[src/rtl/decode_sequencer.sv]
// decode_sequencer: runs a program as a series of decoder blocks, then drains the executer.
// Defining SEQ_WATCHDOG_EN adds a WAIT_DEC timeout (WDOG_CYCLES) that raises a sticky error.
`ifndef MEM_ADDR_WIDTH
`define MEM_ADDR_WIDTH 16
`endif

module decode_sequencer #(
  parameter logic [`MEM_ADDR_WIDTH-1:0] START_ADDR  = '0,
  parameter int unsigned                WDOG_CYCLES = 1024
) (
  input  logic                       clk,
  input  logic                       reset,
  input  logic                       start,
  input  logic [`MEM_ADDR_WIDTH-1:0] start_addr,
  input  logic                       start_addr_vld,
  input  logic                       halt,
  output logic                       dec_do_it,
  output logic [`MEM_ADDR_WIDTH-1:0] dec_addr,
  input  logic                       dec_done,
  input  logic                       dec_stop,
  input  logic [`MEM_ADDR_WIDTH-1:0] dec_addr_out,
  output logic                       exec_do_it,
  output logic                       exec_stop,
  input  logic                       exec_done,
  output logic                       busy,
  output logic                       finished,
  output logic                       error,
  output logic [15:0]                block_cnt
);
  typedef enum logic [2:0] {IDLE, ISSUE, WAIT_DEC, GAP, DRAIN, DONE} state_t;

  state_t                     state_q;
  logic                       dec_done_q;
  logic                       dec_do_it_q;
  logic                       exec_do_it_q;
  logic                       exec_stop_q;
  logic                       busy_q;
  logic                       finished_q;
  logic [`MEM_ADDR_WIDTH-1:0] dec_addr_q;
  logic [15:0]                block_cnt_q;
  logic                       dec_done_rise;

  // A done level held over several cycles must count as a single block.
  assign dec_done_rise = dec_done & ~dec_done_q;

`ifdef SEQ_WATCHDOG_EN
  localparam int unsigned WDOG_W = (WDOG_CYCLES > 1) ? $clog2(WDOG_CYCLES) : 1;
  logic [WDOG_W-1:0] wdog_q;
  logic              error_q;
  logic              wdog_expired;

  assign wdog_expired = (32'(wdog_q) >= WDOG_CYCLES - 1);
  assign error        = error_q;
`else
  assign error = (WDOG_CYCLES == 0) & 1'b0;
`endif

  always_ff @(posedge clk or negedge reset) begin
    if (!reset) begin
      state_q      <= IDLE;
      dec_done_q   <= 1'b0;
      dec_do_it_q  <= 1'b0;
      exec_do_it_q <= 1'b0;
      exec_stop_q  <= 1'b0;
      busy_q       <= 1'b0;
      finished_q   <= 1'b0;
      dec_addr_q   <= START_ADDR;
      block_cnt_q  <= '0;
`ifdef SEQ_WATCHDOG_EN
      wdog_q       <= '0;
      error_q      <= 1'b0;
`endif
    end else begin
      dec_done_q <= dec_done;
      finished_q <= 1'b0;
      case (state_q)
        IDLE: begin
          if (start) begin
            state_q      <= ISSUE;
            dec_addr_q   <= start_addr_vld ? start_addr : START_ADDR;
            block_cnt_q  <= '0;
            dec_do_it_q  <= 1'b1;
            exec_do_it_q <= 1'b1;
            exec_stop_q  <= 1'b0;
            busy_q       <= 1'b1;
`ifdef SEQ_WATCHDOG_EN
            error_q      <= 1'b0;
`endif
          end
        end
        ISSUE: begin
          state_q <= WAIT_DEC;
`ifdef SEQ_WATCHDOG_EN
          wdog_q  <= '0;
`endif
        end
        WAIT_DEC: begin
          if (dec_done_rise) begin
            dec_addr_q  <= dec_addr_out;
            block_cnt_q <= block_cnt_q + 16'd1;
            dec_do_it_q <= 1'b0;
            if (dec_stop || halt) begin
              state_q     <= DRAIN;
              exec_stop_q <= halt;
            end else begin
              state_q <= GAP;
            end
          end
`ifdef SEQ_WATCHDOG_EN
          else if (wdog_expired) begin
            state_q     <= DRAIN;
            dec_do_it_q <= 1'b0;
            exec_stop_q <= 1'b1;
            error_q     <= 1'b1;
          end else begin
            wdog_q <= wdog_q + 1'b1;
          end
`endif
        end
        GAP: begin
          if (halt) begin
            state_q     <= DRAIN;
            exec_stop_q <= 1'b1;
          end else begin
            state_q     <= ISSUE;
            dec_do_it_q <= 1'b1;
          end
        end
        DRAIN: begin
          if (exec_done) begin
            state_q      <= DONE;
            finished_q   <= 1'b1;
            exec_do_it_q <= 1'b0;
            exec_stop_q  <= 1'b0;
          end
        end
        DONE: begin
          state_q <= IDLE;
          busy_q  <= 1'b0;
        end
        default: state_q <= IDLE;
      endcase
    end
  end

  assign dec_do_it  = dec_do_it_q;
  assign dec_addr   = dec_addr_q;
  assign exec_do_it = exec_do_it_q;
  assign exec_stop  = exec_stop_q;
  assign busy       = busy_q;
  assign finished   = finished_q;
  assign block_cnt  = block_cnt_q;

endmodule

[config.mk]
export PLATFORM = asap7
export DESIGN_NAME = decode_sequencer
export DESIGN_NICKNAME = d
export VERILOG_FILES = /design/src/rtl/decode_sequencer.sv
export SDC_FILE = /design/constraint.sdc
export NUM_CORES = 1
export LEC_CHECK = 0
export BUFFER_PORTS_ARGS = -buffer_cell BUFx3_ASAP7_75t_R
export CAP_MARGIN = 5
export CORE_ASPECT_RATIO = 1.4
export CORE_UTILIZATION = 55
export CORNER = WC
export DETAILED_ROUTE_END_ITERATION = 8
export GPL_TIMING_DRIVEN = 1
export PLACE_DENSITY = 0.82
export SYNTH_ARGS = -nofsm -noshare
export SYNTH_HDL_FRONTEND = slang
export SYNTH_SLANG_ARGS = --single-unit
[constraint.sdc]
# times in ps, capacitances in fF
create_clock -name clk -period 850 [get_ports clk]
set_clock_uncertainty 10 [all_clocks]
set_input_delay 170 -clock clk [delete_from_list [all_inputs] [get_ports clk]]
set_output_delay 170 -clock clk [all_outputs]
set_load 5 [all_outputs]
==> flow_summary_export.csv, run 1 <==
group,metric,value,unit
status,status,"complete, no violations",
clock_network,clk_path_buf_depth,2,
logic_synthesis,yosysWarnings,1,
pwr,p_seq_share,34.9,%
placement,hpwl,502,um
logic_synthesis,synth_simple_gate_area_share,17.4,%
timing,hold_viol,0,
clock_network,h-tree-depth,2,
timing,setup-tns-final,0,ps
die,die_x,8.35,um
detailed_routing,wl_m4,78,um
clock_network,cts_tree,"done",
detailed_routing,postRouteAntennaNets,0,
logic_synthesis,synth_area,31.0,um2
detailed_routing,avgRoutedWirePerCell,1.67,um
placement,portBuffers,76,
grt,grt_max_degree,42,
worst_hold_path,hp-class,"reg2reg",
pwr,pwr_density_cell,4290,nW/um2
final_layout,seq_area,15.5,um2
logic_synthesis,synth_cell_types,28,
final_layout,multi_input_area,12.5,um2
clock_network,cts_setup_buffers,0,
logic_synthesis,synthCells,209,
detailed_routing,vias,2426,
detailed_routing,routed_wirelength,641,um
logic_synthesis,synth-xor-area-share,2.07,%
logic_synthesis,yosysSeqAreaShare,50.1,%
pwr,p_leak,446,nW
final_layout,fin_util,75.2,%
pwr,switching_share,41.3,%
run,drv_cap,0,
die,coreArea,54.6,um2
pwr,p_comb_share,49.2,%
die,pin_count,78,
die,die-area,90.8,um2
detailed_routing,drc_errors,0,
pwr,p_int,0.103,mW
timing,fmax,2.02,GHz
critical_path,crit_arrival,540,ps
final_layout,fin_cells,383,
grt,grt_pass1_vias,2327,
critical_path,path_class,"reg2reg",
clock_network,cts_resized,0,
die,initial_utilization,56.8,%
critical_path,endpoint_kind,"flip-flop",
detailed_routing,wl_m2,193,um
die,die_h,10.9,um
logic_synthesis,postSynthAreaPerCell,0.148,um2
clock_network,cts.sinks,41,
clock_network,clk_latency,83,ps
final_layout,final_nets,358,
final_layout,insertedDiodeCount,0,
placement,placedCellCount,375,
grt,overflow,0,
logic_synthesis,ys_ff_latch,41,
timing,post-route-period-util,58.3,%
worst_hold_path,hold_path_depth,1,
timing,finalCriticalPeriod,496,ps
critical_path,worstPathMaxFanout,17,
pwr,power.switching,0.0727,mW
logic_synthesis,synth_compound_gate_area_share,20.8,%
timing,rsz0062_at_grt,"false",
critical_path,cp.required,895,ps
logic_synthesis,synth_comb_area_leader,"compound AO/OA/AOI/OAI gates",
final_layout,drive_above_1_share,40.4,%
logic_synthesis,synthAdderAreaFrac,0,%
clock_network,clkTransAtPathRegs,57,ps
detailed_routing,wl_m3,325,um
timing,timing.final.max_slew_violations,0,
critical_path,reg2reg_depth,5,
grt,grt_pass1_wl,1050,um
clock_network,clockRootBuffer,"BUFx2",
timing,setup_viol,0,
timing,slew_headroom,38.7,%
final_layout,syn2layout_area_growth,32.3,%
pwr,vdd_drop_max,1.16,mV
critical_path,critPathLaunchType,"flip-flop",
detailed_routing,dr.first_iter.drc_count,63,
detailed_routing,via_per_inst,6.33,
final_layout,fill_cells,300,
clock_network,hold_buffers,0,
placement,place.gp.congestion,0.525,
detailed_routing,first_pass_iters,2,
die,placementRows,32,
pwr,clkPwrFrac,15.8,%
timing,worst_pin_slew,196,ps
grt,track_usage,9.02,%
clock_network,cts_buffers,5,
[registers in the layout, indices dropped and copies added, names as in the netlist]
signal and flops:
exec_stop 1, busy 1, dec_do_it 1, dec_done_q 1, finished 1, dec_addr 16
exec_do_it 1, block_cnt 16, state_q 3
[final timing paths]
kind	startpoint	to	slack (ps)
min in group asynchronous	reset	exec_stop	96
max in group asynchronous	reset	dec_addr[4]	676
min	exec_do_it	exec_do_it	71
max	state_q[1]	block_cnt[0]	354
max reg2reg	state_q[1]	block_cnt[0]	354
min reg2reg	exec_do_it	exec_do_it	71
[worst max-delay path, stage by stage, from the launching register on]
cell	delay, ps
DFFASRHQNx1	167
INVx1	47
AND2x2	43
AND4x1	118
AND2x2	60
AO21x1	24
[Yosys cell counts]
cell type / number / area [um2]
AND2x2: 8 / 0.700
AND3x1: 10 / 0.875
AND3x2: 1 / 0.102
AND4x1: 2 / 0.204
AO21x1: 7 / 0.612
AO222x2: 15 / 2.62
AO22x1: 2 / 0.262
AO32x1: 1 / 0.117
AOI21x1: 5 / 0.583
BUFx2: 13 / 0.948
BUFx6f: 1 / 0.146
DFFASRHQNx1: 41 / 15.5
INVx1: 41 / 1.79
NAND2x1: 7 / 0.612
NAND2x2: 2 / 0.292
NOR2x1: 1 / 0.0875
NOR3x1: 1 / 0.160
OA211x2: 4 / 0.467
OA21x2: 5 / 0.510
OAI21x1: 11 / 1.28
OR2x2: 5 / 0.437
OR3x1: 10 / 0.875
OR3x2: 1 / 0.102
OR4x1: 7 / 0.714
OR5x1: 2 / 0.233
TIEHIx1: 1 / 0.0437
TIELOx1: 1 / 0.0437
XNOR2x2: 4 / 0.642
[cell usage in the layout, fill, tap and decap left out, types with 2 or more instances in the layout]
cell type	netlist	routed
BUFx3	0	76
INVx1	41	41
DFFASRHQNx1	41	41
TIEHIx1	1	41
AO222x2	15	15
OAI21x1	11	11
OR3x1	10	10
AND3x1	10	10
AND2x2	8	8
NAND2x1	7	7
OR4x1	7	7
AO21x1	7	7
OA21x2	5	5
OR2x2	5	5
AOI21x1	5	5
BUFx2	13	5
OA211x2	4	4
XNOR2x2	4	4
AND4x1	2	2
NAND2x2	2	2
OR5x1	2	2
AO22x1	2	2
BUFx10	0	2
[cells by family after synthesis]
logic type,count (synthesis)
AND/OR/NAND/NOR,57
XOR/XNOR,4
flip-flops,41
AO/OA/AOI/OAI,50
buffers and inverters,55
other,2
[through the flow]
step	area [um2]	hold WS (ps)	setup WS [ps]	power [mW]
global route	41.0	67.7	342	0.182
finish	41.0	71.2	354	0.176
floorplan	32.8	69.8	410	0.126
global placement	40.2	73.5	373	0.149
CTS	41.0	71.1	359	0.176
detailed placement	40.2	73.9	364	0.149
[area by class of cell]
cell class,instances,share of cell area [%]
clock buffers,7,1.88
clock inverters,1,0.213
inverters,41,4.37
multi-input cells,111,30.4
flip-flops and latches,41,37.9
well taps,64,4.55
tie cells,42,4.48
repair buffers,76,16.2
[metal layers]
metal  global-route usage, %  vias to the layer above  share of wire (%)
M6                         0                        0                  0
M5                      4.32                        0                6.7
M3                      18.4                      182                 51
M4                      4.85                       48                 12
M2                      16.9                     1301                 30
M1                         -                      895                  -
M7                         0                        -                  0
[power by group through the flow]
stage                     Combinational (mW)  Sequential, mW  Clock [mW]
after global placement                0.0863          0.0623           0
after CTS                             0.0870          0.0614      0.0279
final                                 0.0868          0.0615      0.0279
after global routing                  0.0901          0.0624      0.0292
after detailed placement              0.0868          0.0626           0
after floorplan                       0.0682          0.0581           0
(Power assumes the default switching activity.)
==> run 2: changes to the inputs <==
--- a/config.mk
+++ b/config.mk
@@ -8,11 +8,11 @@
 export BUFFER_PORTS_ARGS = -buffer_cell BUFx3_ASAP7_75t_R
 export CAP_MARGIN = 5
 export CORE_ASPECT_RATIO = 1.4
-export CORE_UTILIZATION = 55
+export CORE_UTILIZATION = 52
 export CORNER = WC
 export DETAILED_ROUTE_END_ITERATION = 8
 export GPL_TIMING_DRIVEN = 1
-export PLACE_DENSITY = 0.82
+export PLACE_DENSITY = 0.79
 export SYNTH_ARGS = -nofsm -noshare
 export SYNTH_HDL_FRONTEND = slang
 export SYNTH_SLANG_ARGS = --single-unit
==> constraint.sdc (replaced) <==
# times in ps, capacitances in fF
create_clock -name clk -period 500 [get_ports clk]
set_clock_uncertainty 10 [all_clocks]
set_input_delay 100 -clock clk [delete_from_list [all_inputs] [get_ports clk]]
set_output_delay 100 -clock clk [all_outputs]
set_load 5 [all_outputs]
==> flow_summary_export.csv, run 2 (synthesized netlist as in run 1, its figures left out) <==
group,metric,value,unit
critical_path,path_buf_inv,1,
critical_path,timing.rr.start,"state_q[0]",
critical_path,crit_chain,"BUFx2 > AND3x1 > AND3x1 > AO222x2",
timing,post-route-period-util,91.2,%
timing,slew_headroom,41.1,%
critical_path,worstPathMaxFanout,15,
grt,overflow,0,
detailed_routing,routed_wirelength,643,um
critical_path,cp.required,547,ps
detailed_routing,postRouteAntennaNets,0,
timing,timing.final.max_slew_violations,0,
final_layout,insertedDiodeCount,0,
detailed_routing,drc_errors,0,
clock_network,cts.sinks,41,
clock_network,cts_tree,"done",
detailed_routing,via_per_inst,6.22,
placement,place.gp.congestion,0.527,
final_layout,syn2layout_area_growth,33.4,%
final_layout,final_common_cell,"BUFx3",
worst_hold_path,hp-class,"in2async",
grt,grt_pass1_wl,1040,um
critical_path,crit_arrival,503,ps
timing,rsz0062_at_grt,"false",
timing,worst_pin_slew,188,ps
timing,fmax,2.19,GHz
critical_path,reg2reg_setup_slack,44,ps
clock_network,clockRootBuffer,"BUFx2",
die,die-area,94.9,um2
die,pin_count,78,
die,die_h,11.1,um
timing,hold_viol,0,
placement,portBuffers,76,
grt,grt_max_degree,42,
grt,grt_pass1_vias,2321,
clock_network,cts_buffers,5,
critical_path,slowest_delay,114,ps
critical_path,path_class,"reg2reg",
placement,hpwl,503,um
critical_path,critPathLaunchType,"flip-flop",
detailed_routing,dr.first_iter.drc_count,66,
status,status,"complete, no violations",
clock_network,clkTransAtPathRegs,68,ps
detailed_routing,vias,2433,
pwr,vdd_drop_max,1.94,mV
pwr,p_leak,452,nW
final_layout,drive_above_1_share,41.5,%
critical_path,reg2reg_depth,4,
clock_network,clk_path_buf_depth,2,
die,initial_utilization,53.7,%
critical_path,cpMaxStageDelayCell,"DFFASRHQNx1",
die,placementRows,33,
timing,setup-tns-final,0,ps
die,coreArea,57.7,um2
timing,finalCriticalPeriod,456,ps
pwr,pwr_density_cell,7070,nW/um2
timing,hold_slack,19.9,ps
final_layout,layout_common_cells,"76 x BUFx3, 41 x INVx1, 41 x DFFASRHQNx1, 41 x TIEHIx1, 15 x AO222x2",
timing,setup_viol,0,
clock_network,cts_resized,0,
grt,track_usage,8.72,%
die,die_x,8.53,um
clock_network,clk_latency,84,ps
clock_network,h-tree-depth,2,
critical_path,endpoint_kind,"flip-flop",
final_layout,final_nets,364,
run,drv_cap,0,
critical_path,cpLargestDelayFamily,"simple AND/OR/NAND/NOR gates",
critical_path,r2r-end,"dec_addr[3]",
detailed_routing,avgRoutedWirePerCell,1.64,um
critical_path,crit_top_cell,"AND3x1",
detailed_routing,first_pass_iters,2,
==> run 2: worst max path at each step <==
stage | from | to | slack, ps | cells after the start
after CTS | state_q[0] | dec_addr[11] | 46 | 4
after global placement | state_q[0] | dec_addr[1] | 65 | 4
after detailed placement | state_q[0] | dec_addr[1] | 58 | 4
after global routing | state_q[0] | dec_addr[7] | 32 | 4
after floorplan | state_q[2] | block_cnt[15] | 76 | 6
final | state_q[0] | dec_addr[3] | 44 | 4
==> run 2: layer usage <==
metal	GRT usage, %	routed length, um	vias to the layer above	part of all wire [%]
M1	-	-	907	-
M7	0	0	-	0
M4	3.82	66	54	10
M6	0	0	0	0
M2	16.9	196	1300	30
M3	17.3	318	172	49
M5	4.98	61	0	9.5
==> run 2: cell type report <==
cell class | instances | area [um2]
Tap cell | 66 | 1.92
Clock inverter | 3 | 0.262
Inverter | 41 | 1.79
Multi-Input combinational cell | 111 | 12.5
Sequential cell | 41 | 15.5
Timing Repair Buffer | 82 | 7.16
Clock buffer | 5 | 0.365
Tie cell | 42 | 1.84
Fill cell | 319 | 16.4
==> run 2: worst register-to-register path, delay by kind of cell, from the launching register on <==
family,cells,stage delay [ps]
flops,1,114
buf+inv,1,60
simple gates,2,171
compound gates,1,75
==> run 2: where the power goes <==
part | total (mW) | leakage (nW) | switching [mW] | internal [mW]
clock | 0.0383 | 8.96 | 0.0275 | 0.0108
sequential | 0.0985 | 86.0 | 0.0112 | 0.0872
combinational | 0.156 | 357 | 0.0872 | 0.0682
total | 0.293 | 452 | 0.126 | 0.166
==> run 2: through the flow <==
step	instances	util [%]	total power [mW]	instance area (um2)	worst slack (ps)
6_report	391	71.7	0.293	41.4	44.1
5_1_grt	391	71.7	0.304	41.4	32.4
2_1_floorplan	249	-	0.214	32.8	76.0
3_5_place_dp	382	70.5	0.257	40.7	57.8
4_1_cts	391	71.7	0.294	41.4	46.2
3_3_place_gp	382	70.5	0.255	40.7	65.2
==> run 2: repair_timing <==
item | 4_1_cts | 5_1_grt
setup buffers | 0 | 0
hold buffers | 1 | 0
hold endpoints to repair | 1 | 0
==> run 3: changes to the inputs <==
--- a/config.mk
+++ b/config.mk
@@ -10,6 +10,7 @@
 export CORE_ASPECT_RATIO = 1.4
 export CORE_UTILIZATION = 52
 export CORNER = WC
+export CTS_BUF_LIST = BUFx16f_ASAP7_75t_R
 export DETAILED_ROUTE_END_ITERATION = 8
 export GPL_TIMING_DRIVEN = 1
 export PLACE_DENSITY = 0.79
==> flow_summary_export.csv, run 3 (synthesized netlist as in run 1, its figures left out) <==
group,metric,value,unit
clock_network,cts_buffers,5,
clock_network,clockRootBuffer,"BUFx16f",
clock_network,cts.sinks,41,
final_layout,insertedDiodeCount,0,
grt,overflow,0,
grt,grt_pass1_vias,2343,
final_layout,design_area,42.5,um2
status,status,"complete, no violations",
placement,dpl_worst_slack,57.8,ps
critical_path,critPathLaunchType,"flip-flop",
critical_path,cpMaxStageDelayCell,"AND3x1",
critical_path,endpoint_kind,"flip-flop",
detailed_routing,via_per_inst,6.16,
grt,grtUsagem4,3.96,%
run,drv_cap,0,
die,pin_count,78,
die,die-area,94.9,um2
critical_path,worstPathMaxFanout,15,
die,die_x,8.53,um
worst_hold_path,hp-class,"in2reg",
final_layout,final_common_cell,"BUFx3",
detailed_routing,wl_m3,324,um
final_layout,fin_util,73.7,%
timing,post-route-period-util,89.4,%
critical_path,crit_top_cell,"AND3x1",
final_layout,fill_cells,306,
placement,hpwl,503,um
detailed_routing,first_pass_iters,3,
critical_path,slowest_delay,108,ps
timing,hold_viol,0,
grt,grt_max_degree,42,
timing,setup_viol,0,
grt,m3_usage,18.0,%
pwr,vdd_drop_max,2.11,mV
placement,dpl-instance-area,40.7,um2
clock_network,clk_path_buf_depth,2,
clock_network,h-tree-depth,2,
die,coreArea,57.7,um2
critical_path,cpLargestDelayFamily,"simple AND/OR/NAND/NOR gates",
grt,grt_busiest_layer,"M3",
detailed_routing,drc_errors,0,
final_layout,seq_area,15.5,um2
pwr,power,0.345,mW
clock_network,hold_buffers,0,
final_layout,multi_input_area,12.5,um2
detailed_routing,avgRoutedWirePerCell,1.67,um
timing,rsz0062_at_grt,"false",
grt,grt_pass1_wl,1050,um
critical_path,path_class,"reg2reg",
final_layout,syn2layout_area_growth,37.2,%
timing,slew_headroom,40.8,%
critical_path,crit_arrival,460,ps
clock_network,clkTransAtPathRegs,16,ps
placement,portBuffers,76,
timing,setup_ws,53.2,ps
clock_network,cts_setup_buffers,0,
timing,fmax,2.24,GHz
timing,finalCriticalPeriod,447,ps
placement,place.gp.congestion,0.527,
critical_path,path_buf_inv,1,
final_layout,final_nets,363,
final_layout,layout_common_cells,"76 x BUFx3, 41 x INVx1, 41 x DFFASRHQNx1, 41 x TIEHIx1, 15 x AO222x2",
detailed_routing,postRouteAntennaNets,0,
die,die_h,11.1,um
timing,timing.final.max_slew_violations,0,
clock_network,clk_latency,56,ps
detailed_routing,wl_m4,68,um
critical_path,crit_chain,"BUFx2 > AND3x1 > AND3x1 > AO222x2",
timing,setup-tns-final,0,ps
detailed_routing,vias,2403,
grt,grtUsagem2,16.7,%
final_layout,drive_above_1_share,41.4,%
grt,track_usage,8.93,%
clock_network,cts_resized,0,
clock_network,cts_tree,"done",
detailed_routing,wl_m2,195,um
pwr,p_leak,482,nW
die,placementRows,33,
pwr,pwr_density_cell,8100,nW/um2
die,initial_utilization,53.7,%
critical_path,cp.required,514,ps
timing,worst_pin_slew,190,ps
detailed_routing,routed_wirelength,650,um
detailed_routing,dr.first_iter.drc_count,53,
critical_path,reg2reg_setup_slack,53,ps
-- run 3: changes by cell type in the layout (fill, tap and decap cells not counted), sizes merged --
| cell | change |
|---|---|
| BUF | -1 |
-- run 3: path summary, 6_finish.rpt --
path,cells after the start,endpoint,from
worst max-delay path,4,dec_addr[1],state_q[0]
min in group asynchronous,1,block_cnt[9],reset
max in group asynchronous,1,dec_addr[11],reset
worst max register to register,4,dec_addr[1],state_q[0]
worst min-delay path,1,dec_done_q,dec_done
worst min register to register,1,exec_do_it,exec_do_it
-- run 3: final cells by class --
| class | count | share of cell area [%] |
|---|---|---|
| Clock buffer | 5 | 3.77 |
| Clock inverter | 3 | 0.617 |
| Inverter | 41 | 4.22 |
| Multi-Input combinational cell | 111 | 29.4 |
| Sequential cell | 41 | 36.5 |
| Tap cell | 66 | 4.52 |
| Tie cell | 42 | 4.32 |
| Timing Repair Buffer | 81 | 16.7 |
-- run 3: metrics by stage --
step	hold WS, ps	instances
floorplan	61.8	249
global placement	73.4	382
detailed placement	74.1	382
CTS	38.3	390
global route	38.0	390
finish	38.7	390
-- run 3: routing by layer --
metal | part of all wire, % | vias to the layer above
M5 | 9.5 | 0
M2 | 30 | 1271
M1 | - | 905
M4 | 10 | 56
M6 | 0 | 0
M3 | 50 | 171
M7 | 0 | -
-- run 3: power by group --
| part | leakage [nW] | switching, mW | internal [mW] |
|---|---|---|---|
| logic | 356 | 0.0874 | 0.0681 |
| clock network | 39.6 | 0.0329 | 0.0564 |
| registers | 86.0 | 0.0112 | 0.0882 |
